$ cat config.mk
export PLATFORM = asap7
export DESIGN_NAME = regfile_alu_sequencer
export DESIGN_NICKNAME = d
export VERILOG_FILES = /design/src/rtl/regfile_alu_sequencer.sv
export SDC_FILE = /design/constraint.sdc
export NUM_CORES = 1
export LEC_CHECK = 0
export BUFFER_PORTS_ARGS = -buffer_cell BUFx2_ASAP7_75t_R
export CORE_MARGIN = 3
export CORE_UTILIZATION = 35
export CORNER = BC
export CTS_CLUSTER_DIAMETER = 10
export CTS_CLUSTER_SIZE = 28
export DETAILED_ROUTE_END_ITERATION = 7
export PLACE_DENSITY = 0.67
export SYNTH_ARGS = -nofsm -noshare
export SYNTH_HDL_FRONTEND = slang
export SYNTH_SLANG_ARGS = --single-unit
$ cat constraint.sdc
# times in ps, capacitances in fF
create_clock -name clock -period 250 [get_ports clock]
set_clock_uncertainty 15 [all_clocks]
set_input_delay 25 -clock clock [delete_from_list [all_inputs] [get_ports clock]]
set_output_delay 25 -clock clock [all_outputs]
set_load 2 [all_outputs]
$ cat src/rtl/regfile_alu_sequencer.sv
// Command sequencer for the register-file/ALU datapath: runs LOAD, EXEC and READ bursts
// with auto-incrementing register pointers and a stored carry for multi-word arithmetic.
module regfile_alu_sequencer #(
  parameter logic [2:0] FUNC_PASS = 3'd0
) (
  input  logic        clock,
  input  logic        reset,
  input  logic        cmdValid,
  output logic        cmdReady,
  input  logic [21:0] cmdWord,
  input  logic        inValid,
  output logic        inReady,
  output logic        outValid,
  input  logic        outReady,
  input  logic        crOut,
  output logic [2:0]  func,
  output logic        crIn,
  output logic [3:0]  leftAddr,
  output logic [3:0]  rightAddr,
  output logic [3:0]  destAddr,
  output logic        writeEn,
  output logic        selInput,
  output logic        carryFlag,
  output logic        busy,
  output logic        cmdErr,
  output logic [1:0]  stateDbg
);

  // Handshakes: a transfer happens on any cycle where valid and ready are both high at
  // the rising edge; valid never waits on ready (cmd, dataIn and dataOut alike).
  typedef enum logic [1:0] {IDLE = 2'd0, LOAD = 2'd1, EXEC = 2'd2, READ = 2'd3} state_t;

  state_t      state, nextState;
  logic [2:0]  funcReg;
  logic        useCarry;
  logic [3:0]  stepCnt;
  logic [3:0]  destPtr, leftPtr, rightPtr;
  logic        carryReg;
  logic        firstStep;
  logic        cmdErrReg;
  logic        stepDone;
  logic        accept;
  logic [1:0]  op;

  assign op        = cmdWord[21:20];
  assign accept    = cmdValid & cmdReady;
  assign destAddr  = destPtr;
  assign leftAddr  = leftPtr;
  assign rightAddr = rightPtr;
  assign carryFlag = carryReg;
  assign cmdErr    = cmdErrReg;
  assign busy      = (state != IDLE);
  assign stateDbg  = state;

  always_comb begin
    nextState = state;
    cmdReady  = 1'b0;
    inReady   = 1'b0;
    outValid  = 1'b0;
    writeEn   = 1'b0;
    selInput  = 1'b0;
    crIn      = 1'b0;
    func      = funcReg;
    stepDone  = 1'b0;
    case (state)
      IDLE: begin
        cmdReady = 1'b1;
        if (cmdValid) begin
          case (op)
            2'b00:   nextState = LOAD;
            2'b01:   nextState = EXEC;
            2'b10:   nextState = READ;
            default: nextState = IDLE;
          endcase
        end
      end
      LOAD: begin
        selInput = 1'b1;
        func     = FUNC_PASS;
        inReady  = 1'b1;
        writeEn  = inValid;
        stepDone = inValid;
      end
      EXEC: begin
        writeEn  = 1'b1;
        stepDone = 1'b1;
        // The first step of a chain starts from zero carry unless the command chains on.
        crIn     = (firstStep && !useCarry) ? 1'b0 : carryReg;
      end
      READ: begin
        outValid = 1'b1;
        stepDone = outReady;
      end
      default: nextState = IDLE;
    endcase
    if (stepDone && (stepCnt == 4'd0)) nextState = IDLE;
  end

  always_ff @(posedge clock or posedge reset) begin
    if (reset) begin
      state     <= IDLE;
      funcReg   <= 3'd0;
      useCarry  <= 1'b0;
      stepCnt   <= 4'd0;
      destPtr   <= 4'd0;
      leftPtr   <= 4'd0;
      rightPtr  <= 4'd0;
      carryReg  <= 1'b0;
      firstStep <= 1'b0;
      cmdErrReg <= 1'b0;
    end else begin
      state     <= nextState;
      cmdErrReg <= accept && (op == 2'b11);
      if (accept && (op != 2'b11)) begin
        funcReg   <= cmdWord[19:17];
        useCarry  <= cmdWord[16];
        stepCnt   <= cmdWord[15:12];
        destPtr   <= cmdWord[11:8];
        leftPtr   <= cmdWord[7:4];
        rightPtr  <= cmdWord[3:0];
        firstStep <= 1'b1;
      end else if (stepDone) begin
        if (stepCnt != 4'd0) stepCnt <= stepCnt - 4'd1;
        firstStep <= 1'b0;
        case (state)
          LOAD: destPtr <= destPtr + 4'd1;
          EXEC: begin
            destPtr  <= destPtr + 4'd1;
            leftPtr  <= leftPtr + 4'd1;
            rightPtr <= rightPtr + 4'd1;
            carryReg <= crOut;
          end
          READ: leftPtr <= leftPtr + 4'd1;
          default: ;
        endcase
      end
    end
  end

endmodule
* Word-level counts from Yosys, hierarchy flattened
Cells that the tools add are included.
** Cells by class
- Add/sub/neg operators :: 4
- Equality and inequality tests :: 7
- Multiplexer cells :: 26
- Bitwise operators :: 2
- Reductions and logical operators :: 25
** Operators by type and width (count)
- $mux 4 :: 12
- $reduce_bool 2->1 :: 8
- $add 4x1->4 const B :: 3
- $reduce_and 2->1 :: 5
- $eq 2x2->1 const B :: 4
- $mux 1 :: 7
- $mux 2 :: 3
- $pmux 2 s3 :: 1
- $eq 2x1->1 const B :: 2
- $logic_and 1x1->1 :: 4
- $logic_not 2->1 :: 2
- $logic_not 4->1 :: 1
- $reduce_bool 4->1 :: 1
- $reduce_or 2->1 :: 2
- $sub 4x1->4 const B :: 1
- $mux 3 :: 1
- $pmux 1 s3 :: 1
- $reduce_and 3->1 :: 1
- $ne 2x2->1 const B :: 1
- $pmux 1 s2 :: 1
- $and 1x1->1 :: 1
- $logic_not 1->1 :: 1
- $not 1->1 :: 1
** Word-level totals
- Flip-flop bits (word level) :: 25
- Bits of input ports :: 28
- Output and inout bits :: 26

* Depth between registers and ports, before layout
Gate-level depths: netlist (run 1).
- Word-level depth :: 6
- Depth in mapped cells :: 7
- Depth with buffers taken out :: 5

* Worst setup path after synthesis (run 1)
Ideal clock, no wire load.
- Path type :: register to register
- Start :: reg state[0] (netlist: stateDbg[0])
- End :: reg stepCnt[0]
- Library setup time :: 14.7 ps
- Arrival time :: 160.4 ps
- Required time :: 220.3 ps
- Setup slack :: 59.9 ps
- Stages on the path, launching flop included :: 8
- Path buffers :: 2
- Clock period less this slack :: 190.1 ps
- Path through :: DFFASRHQNx1 > BUFx12f > INVx8 > AND2x4 > AO21x1 > BUFx6f > AND3x1 > OA31x2
** On the way
- Cells in the longest elaborated chain, start to end :: 6
- Elaborated cells between the ends (all ways) :: 12
- Those cells by class :: eq/ne: 3; mux: 3; bitwise: 1; reduce/logical: 5
** RTL lines
- start, declared :: line 33 : state_t state, nextState;
- start signal, assigned :: line 112 : state <= nextState;
- $logic_not 2->1 :: line 65 : case (state)
- $mux 1 :: line 65
- $and 1x1->1 :: line 46 : assign accept = cmdValid & cmdReady;
- $logic_and 1x1->1 :: line 114 : if (accept && (op != 2'b11)) begin
- $reduce_bool 2->1 (no line)
- $reduce_and 2->1 (no line)
- end signal, assigned :: line 117 : stepCnt <= cmdWord[15:12];
- end signal, assigned :: line 123 : if (stepCnt != 4'd0) stepCnt <= stepCnt - 4'd1;
- end, declared :: line 36 : logic [3:0] stepCnt;
Several ways; a longest one is shown, not always the timed one.
A chain may end at the register's enable or synchronous reset.

* Worst setup path in the final report (run 1)
- Start :: reg state[1] (netlist: stateDbg[1])
- End :: out crIn
** On the way
- Cells in the longest elaborated chain, start to end :: 2
** RTL lines
- $eq 2x2->1 :: line 65
- $mux 1 :: line 65
- end, declared :: line 17 : output logic crIn,
Every way passes these cells.

==> flow_metrics.env, run 1 <==
export IMPL_status="complete, no violations"
export IMPL_tritoncts="built"
export IMPL_power_density_nw_per_um2=35100
export IMPL_place_detailed_hpwl_um=469
export IMPL_postSynth_topFlopCell="DFFASRHQNx1"
export IMPL_fp_dieArea_um2=192
export IMPL_max_freq_ghz=4.44
export IMPL_path_max_fanout=7
export IMPL_worst_hold_startpoint="cmdWord[0]"
export IMPL_core_area_um2=59.2
export IMPL_cp_buffers_inverters=3
export IMPL_vdd_ir_drop_max_uv=5920
export IMPL_post_place_cells=281
export IMPL_postCtsHoldBufs=35
export IMPL_cpLargestDelayFamily="flip-flops"
export IMPL_detail_route_iter0_violations=66
export IMPL_setup_worst_path_class="flip-flop to output port"
export IMPL_dr_vias=1819
export IMPL_power_leakage_uw=0.0151
export IMPL_first_pass_grt_wire_length_um=899
export IMPL_routed_wl_um=586
export IMPL_finalNonFillerCells=320
export IMPL_layout_area_overhead_vs_synth_pct=41.7
export IMPL_number_of_detailed_routing_iterations_run_before_antenna_repair=3
export IMPL_worst_slew_margin_rel_pct=50.3
export IMPL_netlist_top_cell_by_area="DFFASRHQNx1"
export IMPL_final_setup_viol_count=0
export IMPL_r2r_slack_ps=39
export IMPL_report_power_total_uw=1070
export IMPL_timing_worst_slew_pin_value_ps=159
export IMPL_cp_data_arrival_time_ps=185
export IMPL_place_gp_congestion=0.501
export IMPL_dieHeight_um=13.9
export IMPL_num_nets_final=293
export IMPL_ys_top_cells_by_count="25 x DFFASRHQNx1, 20 x INVx1, 16 x AO21x1"
export IMPL_netlist_area_um2=21.6
export IMPL_worst_hold_path_type="primary input to flip-flop"
export IMPL_vias_per_cell=5.68
export IMPL_first_global_vias=1683
export IMPL_synth_avg_cell_area_um2=0.143
export IMPL_num_io_pins=54
export IMPL_whs_endpoint="rightAddr[0]"
export IMPL_remaining_drc_errors=0
export IMPL_cts_resized=0
export IMPL_worstReg2RegEnd="stepCnt[2]"
export IMPL_synthDistinctLibCells=36
export IMPL_synth_warning_count=1
export IMPL_share_of_yosys_cell_area_claimed_by_the_top_area_cell_type_pct=43.8
export IMPL_worst_setup_hold_path_clk_slew_ps=34
export IMPL_die_w_um=13.9
export IMPL_clock_sinks=25
export IMPL_required_ps=210
export IMPL_ys_seq_area_share_pct=43.8
export IMPL_postCtsSetupBuffers=0
export IMPL_ant_nets=0
export IMPL_initial_utilization_pct=36.5
export IMPL_fillCellCount=313
export IMPL_max_cap_viol_count=0
export IMPL_post_layout_min_period_ps=225
export IMPL_postSynthRegisterBits=25
export IMPL_post_route_period_util_pct=90.2
export IMPL_critical_path_max_stage_delay_ps=50
export IMPL_ff2ff_path_depth=6
export IMPL_ys_async_sr_fraction_pct=100
export IMPL_hold_path_depth=4
export IMPL_kind_of_end_point_of_the_critical_path="output port"
export IMPL_hold_viol=0
export IMPL_synth_most_common_cell="DFFASRHQNx1"
export IMPL_drive_gt1_share_pct=52.7
export IMPL_cts_root_buffer_cell="BUFx2"
export IMPL_post_drt_wl_per_cell_um=1.83
export IMPL_core_rowCount=28
export IMPL_grt_start_max_net_pins=26
export IMPL_worst_skew_pair_late_latency_ps=38
export IMPL_place_port_buffers=53
export IMPL_hold_ws_ps=5.05
export IMPL_cts_max_level=1
export IMPL_timing_rr_start="stateDbg[0]"
export IMPL_setup_worst_path_start_class="flip-flop"
export IMPL_cts_inserted_buffers=3
export IMPL_setup_repair_after_global_routing_missed_its_margin="no"
export IMPL_grt_overflow_total=0
export IMPL_cpMaxStageDelayCell="DFFASRHQNx1"
export IMPL_synthCells=151
export IMPL_grt_total_usage_pct=3.70
export IMPL_drv_slew=0
export IMPL_cp_cell_sequence="BUFx3, INVx5, AND2x2, OA211x2, BUFx2"
export IMPL_footprint_of_the_multi_input_gates_um2=10.0
export IMPL_fin_setup_tns_ps=0
export IMPL_ff_latch_area_um2=9.48
export IMPL_clk_path_buf_depth=2
export IMPL_synthTopCellsByArea="DFFASRHQNx1 44%, AO21x1 6.5%, OA21x2 5.2%, INVx1 4.0%, XNOR2x2 3.7%"
export IMPL_antennaDiodeCount=0
## final cells by class
type / count / share of cell area, %
inverter: 23 / 3.90
clock buffer: 4 / 1.47
tap: 56 / 5.33
sequential: 25 / 30.9
timing repair buffer: 92 / 22.1
multi-input combinational: 95 / 32.7
tie: 25 / 3.57
## registers in the layout, indices dropped and copies added, names as in the netlist
| register | flops |
|---|---|
| stateDbg | 2 |
| rightAddr | 4 |
| cmdErr | 1 |
| carryFlag | 1 |
| leftAddr | 4 |
| firstStep | 1 |
| useCarry | 1 |
| destAddr | 4 |
| funcReg | 3 |
| stepCnt | 4 |
## through the flow
stage	utilization, %	cell area, um2	setup slack (ps)
3_5_place_dp	46.7	27.6	42.6
3_3_place_gp	46.7	27.6	44.4
2_1_floorplan	-	22.7	59.9
4_1_cts	51.8	30.6	23.6
5_1_grt	51.8	30.6	18.8
6_report	51.8	30.6	24.5
## placed cells by master (no fill, tap or decap), types with 2 or more instances in the layout
cell type | Yosys | routed
AO21x1 | 16 | 16
OA21x2 | 11 | 11
OR3x1 | 5 | 5
AO22x1 | 4 | 4
NOR2x1 | 7 | 7
BUFx3 | 2 | 4
OA211x2 | 4 | 4
INVx1 | 20 | 20
BUFx2 | 2 | 91
OA22x2 | 2 | 2
AND3x1 | 5 | 5
XNOR2x2 | 5 | 5
TIEHIx1 | 1 | 25
NAND2x1 | 6 | 6
OAI21x1 | 3 | 3
OR2x2 | 3 | 3
AND2x2 | 9 | 9
DFFASRHQNx1 | 25 | 25
AOI21x1 | 3 | 3
## cells by family (layout without fill, tap and decap cells)
kind of cell / count (synthesis) / count (layout) / share of synthesized area (%)
AO/OA/AOI/OAI: 49 / 49 / 25.0
AND/OR/NAND/NOR: 41 / 41 / 17.7
buffers and inverters: 30 / 119 / 9.58
flip-flops: 25 / 25 / 43.8
XOR/XNOR: 5 / 5 / 3.71
other: 1 / 25 / 0.202
## worst max path at each step
| stage | startpoint | to | slack [ps] | cells past startpoint |
|---|---|---|---|---|
| 6_report | stateDbg[1] | crIn | 25 | 5 |
| 5_1_grt | stateDbg[1] | crIn | 19 | 5 |
| 4_1_cts | stateDbg[1] | crIn | 24 | 5 |
| 3_5_place_dp | stateDbg[0] | stepCnt[2] | 43 | 6 |
| 3_3_place_gp | stateDbg[0] | stepCnt[2] | 44 | 6 |
| 2_1_floorplan | stateDbg[0] | stepCnt[0] | 60 | 7 |
## per-layer routing
metal | global-route usage [%] | wire length (um)
M7 | 0 | 0
M6 | 0 | 0
M5 | 1.73 | 43
M4 | 2.25 | 73
M3 | 7.01 | 269
M2 | 7.16 | 199
## worst register-to-register path: stages, from the launching register on
cell and delay, ps:
DFFASRHQNx1 50, BUFx3 27, INVx8 11, AND2x4 18, AO21x1 33, AO33x2 32
OA22x2 16
## power by group
part / switching, uW / internal, uW
Clock: 48.1 / 43.8
Sequential: 64.6 / 259
Combinational: 314 / 345
Total: 427 / 648
Note: power is estimated with default switching activity, not from simulation.
==> run 2: changes to the inputs <==
Settings changed: REMOVE_ABC_BUFFERS set to 1.
==> run 2 against run 1 <==
  * Combinational power shrank 2%
  * Critical path depth is the same
  * Total power shrank 3.2%
  * Via count shrank 2.6%
  * Register-to-register slack lost 19 ps
  * Sequential cell count is the same
  * Critical path type is now flip-flop to flip-flop
==> flow_metrics.env, run 2 (synthesis gave the netlist of run 1 again) <==
export IMPL_vias_per_cell=5.55
export IMPL_post_route_period_util_pct=91.8
export IMPL_num_io_pins=54
export IMPL_dr_vias=1771
export IMPL_fillCellCount=348
export IMPL_worstReg2RegEnd="leftAddr[3]"
export IMPL_share_of_power_burned_in_registers_pct=31.7
export IMPL_report_power_total_uw=1040
export IMPL_power_density_nw_per_um2=34200
export IMPL_internal_power_uw=622
export IMPL_setup_worst_path_class="flip-flop to flip-flop"
export IMPL_switching_share_pct=40.2
export IMPL_number_of_detailed_routing_iterations_run_before_antenna_repair=4
export IMPL_switching_power_summed_over_all_nets_uw=418
export IMPL_drive_gt1_share_pct=52.5
export IMPL_max_freq_ghz=4.36
export IMPL_share_clk_of_total_power_pct=6.4
export IMPL_timing_worst_slew_pin_value_ps=162
export IMPL_cts_max_level=1
export IMPL_status="complete, no violations"
export IMPL_setup_worst_path_start_class="flip-flop"
export IMPL_worst_skew_pair_late_latency_ps=36
export IMPL_worst_hold_startpoint="cmdWord[0]"
export IMPL_r2r_slack_ps=21
export IMPL_grt_overflow_total=0
export IMPL_post_layout_min_period_ps=229
export IMPL_initial_utilization_pct=36.5
export IMPL_kind_of_end_point_of_the_critical_path="flip-flop"
export IMPL_cts_root_buffer_cell="BUFx2"
export IMPL_worst_slew_margin_rel_pct=49.4
export IMPL_tritoncts="built"
export IMPL_clock_sinks=25
export IMPL_routed_wl_um=566
export IMPL_power_leakage_uw=0.0149
export IMPL_place_gp_congestion=0.537
export IMPL_core_area_um2=59.2
export IMPL_cp_data_arrival_time_ps=238
export IMPL_postCtsSetupBuffers=0
export IMPL_grt_start_max_net_pins=26
export IMPL_path_max_fanout=21
export IMPL_remaining_drc_errors=0
export IMPL_first_global_vias=1733
export IMPL_post_drt_wl_per_cell_um=1.77
export IMPL_hold_path_depth=4
export IMPL_cts_inserted_buffers=3
export IMPL_max_cap_viol_count=0
export IMPL_grt_total_usage_pct=3.51
export IMPL_whs_endpoint="rightAddr[0]"
export IMPL_clk_path_buf_depth=2
export IMPL_detail_route_iter0_violations=32
export IMPL_ant_nets=0
export IMPL_final_setup_viol_count=0
export IMPL_core_rowCount=28
export IMPL_die_w_um=13.9
export IMPL_hold_ws_ps=6.32
export IMPL_first_pass_grt_wire_length_um=869
export IMPL_worst_hold_path_type="primary input to flip-flop"
export IMPL_dieHeight_um=13.9
export IMPL_layout_cells_most_common="BUFx2"
export IMPL_setup_repair_after_global_routing_missed_its_margin="no"
export IMPL_most_common_layout_cells="92 x BUFx2, 25 x DFFASRHQNx1, 25 x TIEHIx1"
export IMPL_fin_setup_tns_ps=0
export IMPL_timing_rr_start="stateDbg[1]"
export IMPL_hold_viol=0
export IMPL_startpoint="stateDbg[1]"
export IMPL_power_share_of_the_combinational_group_pct=62.0
export IMPL_num_nets_final=292
export IMPL_place_detailed_hpwl_um=450
export IMPL_layout_area_overhead_vs_synth_pct=40.6
export IMPL_required_ps=259
export IMPL_vdd_ir_drop_max_uv=5870
export IMPL_ff2ff_path_depth=5
export IMPL_antennaDiodeCount=0
export IMPL_drv_slew=0
export IMPL_place_port_buffers=53
export IMPL_fp_dieArea_um2=192
export IMPL_worst_setup_hold_path_clk_slew_ps=31
## run 2: cell types whose count changed in the layout (fill, tap and decap cells not counted), sizes merged
cell / change
BUF: -1
## run 2: final cells by class
type                       count  area (um2)  area share (%)
multi-input combinational     95        10.0            33.0
tap                           56        1.63            5.37
sequential                    25        9.48            31.2
inverter                      23        1.20            3.93
tie                           25        1.09            3.60
clock buffer                   4       0.292           0.959
timing repair buffer          91        6.68            22.0
## run 2: timing repair
item | 4_1_cts | 5_1_grt
resized for setup | 0 | 0
hold endpoints to repair | 24 | 2
hold buffers | 33 | 2
## run 2: critical path: stages, from the launching register on
cell	delay, ps
DFFASRHQNx1	72
NAND3x1	27
AO21x2	37
AND3x1	24
AO32x1	18
AO22x1	17
## run 2: routing by layer
layer / wire length [um] / GRT usage [%] / up-vias
M1: - / - / 703
M2: 209 / 7.39 / 939
M3: 229 / 5.78 / 89
M4: 71 / 2.15 / 38
M5: 56 / 2.13 / 2
M6: 0 / 0 / 0
M7: 0 / 0 / -
## run 2: how the worst max path moves through the flow
stage | cells past startpoint | slack (ps) | end
after global routing | 5 | 14 | leftAddr[3]
after detailed placement | 5 | 29 | rightAddr[3]
after floorplan | 5 | 12 | leftAddr[3]
final | 5 | 21 | leftAddr[3]
after CTS | 4 | 23 | crIn
after global placement | 5 | 30 | rightAddr[3]
## run 2: power groups by stage
stage	sequential (uW)	combinational, uW	clock (uW)
after floorplan	345	467	0
after global placement	334	639	0
after detailed placement	335	640	0
after CTS	330	654	68.8
after global routing	336	683	72.2
final	329	645	66.4
## run 2: metrics by stage
stage | cell area [um2] | utilization, % | cells | setup WS [ps]
2_1_floorplan | 21.8 | - | 168 | 12.5
6_report | 30.4 | 51.4 | 319 | 20.5
3_3_place_gp | 27.6 | 46.6 | 280 | 30.4
4_1_cts | 30.3 | 51.1 | 317 | 23.2
5_1_grt | 30.4 | 51.4 | 319 | 14.2
3_5_place_dp | 27.6 | 46.6 | 280 | 28.9
==> run 3: changes to the inputs <==
Settings changed: CAP_MARGIN set to 20, CORE_ASPECT_RATIO set to 1.2.
==> run 3 against run 2 <==
  * Critical path depth unchanged
  * Core utilization increased by 0.063 points
  * Largest power group unchanged
  * Fmax increased by 3.4%
==> flow_metrics.env, run 3 (synthesis gave the netlist of run 1 again) <==
export IMPL_grt_start_max_net_pins=27
export IMPL_clk_path_buf_depth=2
export IMPL_worst_hold_path_type="primary input to flip-flop"
export IMPL_worst_skew_pair_late_latency_ps=36
export IMPL_post_drt_wl_per_cell_um=1.76
export IMPL_whs_endpoint="destAddr[0]"
export IMPL_place_port_buffers=53
export IMPL_tritoncts="built"
export IMPL_timing_worst_slew_pin_value_ps=156
export IMPL_fp_dieArea_um2=192
export IMPL_max_freq_ghz=4.51
export IMPL_kind_of_end_point_of_the_critical_path="output port"
export IMPL_setup_worst_path_class="flip-flop to output port"
export IMPL_routed_wl_um=573
export IMPL_fillCellCount=357
export IMPL_postCtsSetupBuffers=0
export IMPL_most_common_layout_cells="91 x BUFx2, 25 x DFFASRHQNx1, 25 x TIEHIx1"
export IMPL_place_gp_congestion=0.514
export IMPL_drv_slew=0
export IMPL_num_nets_final=293
export IMPL_first_global_vias=1700
export IMPL_initial_utilization_pct=36.2
export IMPL_utilization_after_layout_pct=51.4
export IMPL_report_power_total_uw=1060
export IMPL_core_rowCount=31
export IMPL_vias_per_cell=5.37
export IMPL_grt_overflow_total=0
export IMPL_remaining_drc_errors=0
export IMPL_dr_vias=1750
export IMPL_num_io_pins=54
export IMPL_vdd_ir_drop_max_uv=5430
export IMPL_power_leakage_uw=0.0149
export IMPL_setup_worst_path_start_class="flip-flop"
export IMPL_postCtsHoldBufs=31
export IMPL_antennaDiodeCount=0
export IMPL_detail_route_iter0_violations=21
export IMPL_dieHeight_um=14.6
export IMPL_ant_nets=0
export IMPL_clock_sinks=25
export IMPL_grt_total_usage_pct=3.58
export IMPL_hold_path_depth=4
export IMPL_timing_rr_start="stateDbg[0]"
export IMPL_layout_cells_most_common="BUFx2"
export IMPL_first_pass_grt_wire_length_um=876
export IMPL_final_setup_viol_count=0
export IMPL_power_density_nw_per_um2=34400
export IMPL_worst_slew_margin_rel_pct=51.4
export IMPL_core_area_um2=59.7
export IMPL_hold_viol=0
export IMPL_place_detailed_hpwl_um=467
export IMPL_cts_max_level=1
export IMPL_ff2ff_path_depth=5
export IMPL_cp_data_arrival_time_ps=182
export IMPL_status="complete, no violations"
export IMPL_max_cap_viol_count=0
export IMPL_drive_gt1_share_pct=52.7
export IMPL_path_max_fanout=5
export IMPL_cts_root_buffer_cell="BUFx2"
export IMPL_r2r_slack_ps=36
export IMPL_cts_resized=0
export IMPL_required_ps=210
export IMPL_worst_setup_hold_path_clk_slew_ps=31
export IMPL_fin_setup_tns_ps=0
export IMPL_number_of_detailed_routing_iterations_run_before_antenna_repair=2
export IMPL_post_route_period_util_pct=88.8
export IMPL_post_layout_min_period_ps=222
export IMPL_worstReg2RegEnd="leftAddr[3]"
export IMPL_worst_hold_startpoint="cmdWord[8]"
export IMPL_die_w_um=13.2
export IMPL_cts_inserted_buffers=3
export IMPL_setup_repair_after_global_routing_missed_its_margin="no"
export IMPL_layout_area_overhead_vs_synth_pct=41.9
## run 3: cell count changes in the layout (fill, tap and decap cells not counted), sizes merged
cell / change
BUF: +1
## run 3: worst max-delay path, stage by stage, from the launching register on
cell and delay [ps]:
DFFASRHQNx1 53, BUFx3 22, INVx5 7, AND2x2 18
OA211x2 28, BUFx2 16
## run 3: how the worst max path moves through the flow
| stage | slack (ps) | cells after the start | start | to |
|---|---|---|---|---|
| after global placement | 46 | 6 | stateDbg[0] | stepCnt[2] |
| after floorplan | 12 | 5 | stateDbg[0] | leftAddr[3] |
| after global routing | 21 | 5 | stateDbg[1] | crIn |
| final | 28 | 5 | stateDbg[1] | crIn |
| after CTS | 26 | 5 | stateDbg[1] | crIn |
| after detailed placement | 43 | 5 | stateDbg[1] | rightAddr[3] |
## run 3: report_power, final
group	total [uW]	internal, uW	leakage [uW]	switching [uW]
Clock	66.3	21.5	0.000174	44.7
Sequential	326	259	0.00293	66.9
Combinational	663	351	0.0118	312
## run 3: cell type report
type	count	area, um2	share of cell area (%)
tie cells	25	1.09	3.56
flip-flops and latches	25	9.48	30.9
clock buffers	4	0.292	0.951
repair buffers	92	6.78	22.1
inverters	23	1.20	3.90
well taps	62	1.81	5.89
multi-input cells	95	10.0	32.7
## run 3: through the flow
| stage | instances | instance area (um2) | setup slack (ps) | hold slack, ps |
|---|---|---|---|---|
| after floorplan | 168 | 21.8 | 12.5 | 12.9 |
| after global placement | 288 | 27.9 | 45.6 | 23.5 |
| after detailed placement | 288 | 27.9 | 43.0 | 23.9 |
| after CTS | 323 | 30.5 | 26.1 | 0.316 |
| after global routing | 326 | 30.7 | 21.5 | 3.31 |
| final | 326 | 30.7 | 28.1 | 5.81 |
## run 3: layer usage
| metal | vias up | wire [um] | global-route usage (%) |
|---|---|---|---|
| M6 | 0 | 0 | 0 |
| M4 | 25 | 72 | 2.39 |
| M7 | - | 0 | 0 |
| M1 | 705 | - | - |
| M3 | 91 | 255 | 6.70 |
| M5 | 0 | 43 | 1.83 |
| M2 | 929 | 203 | 6.71 |
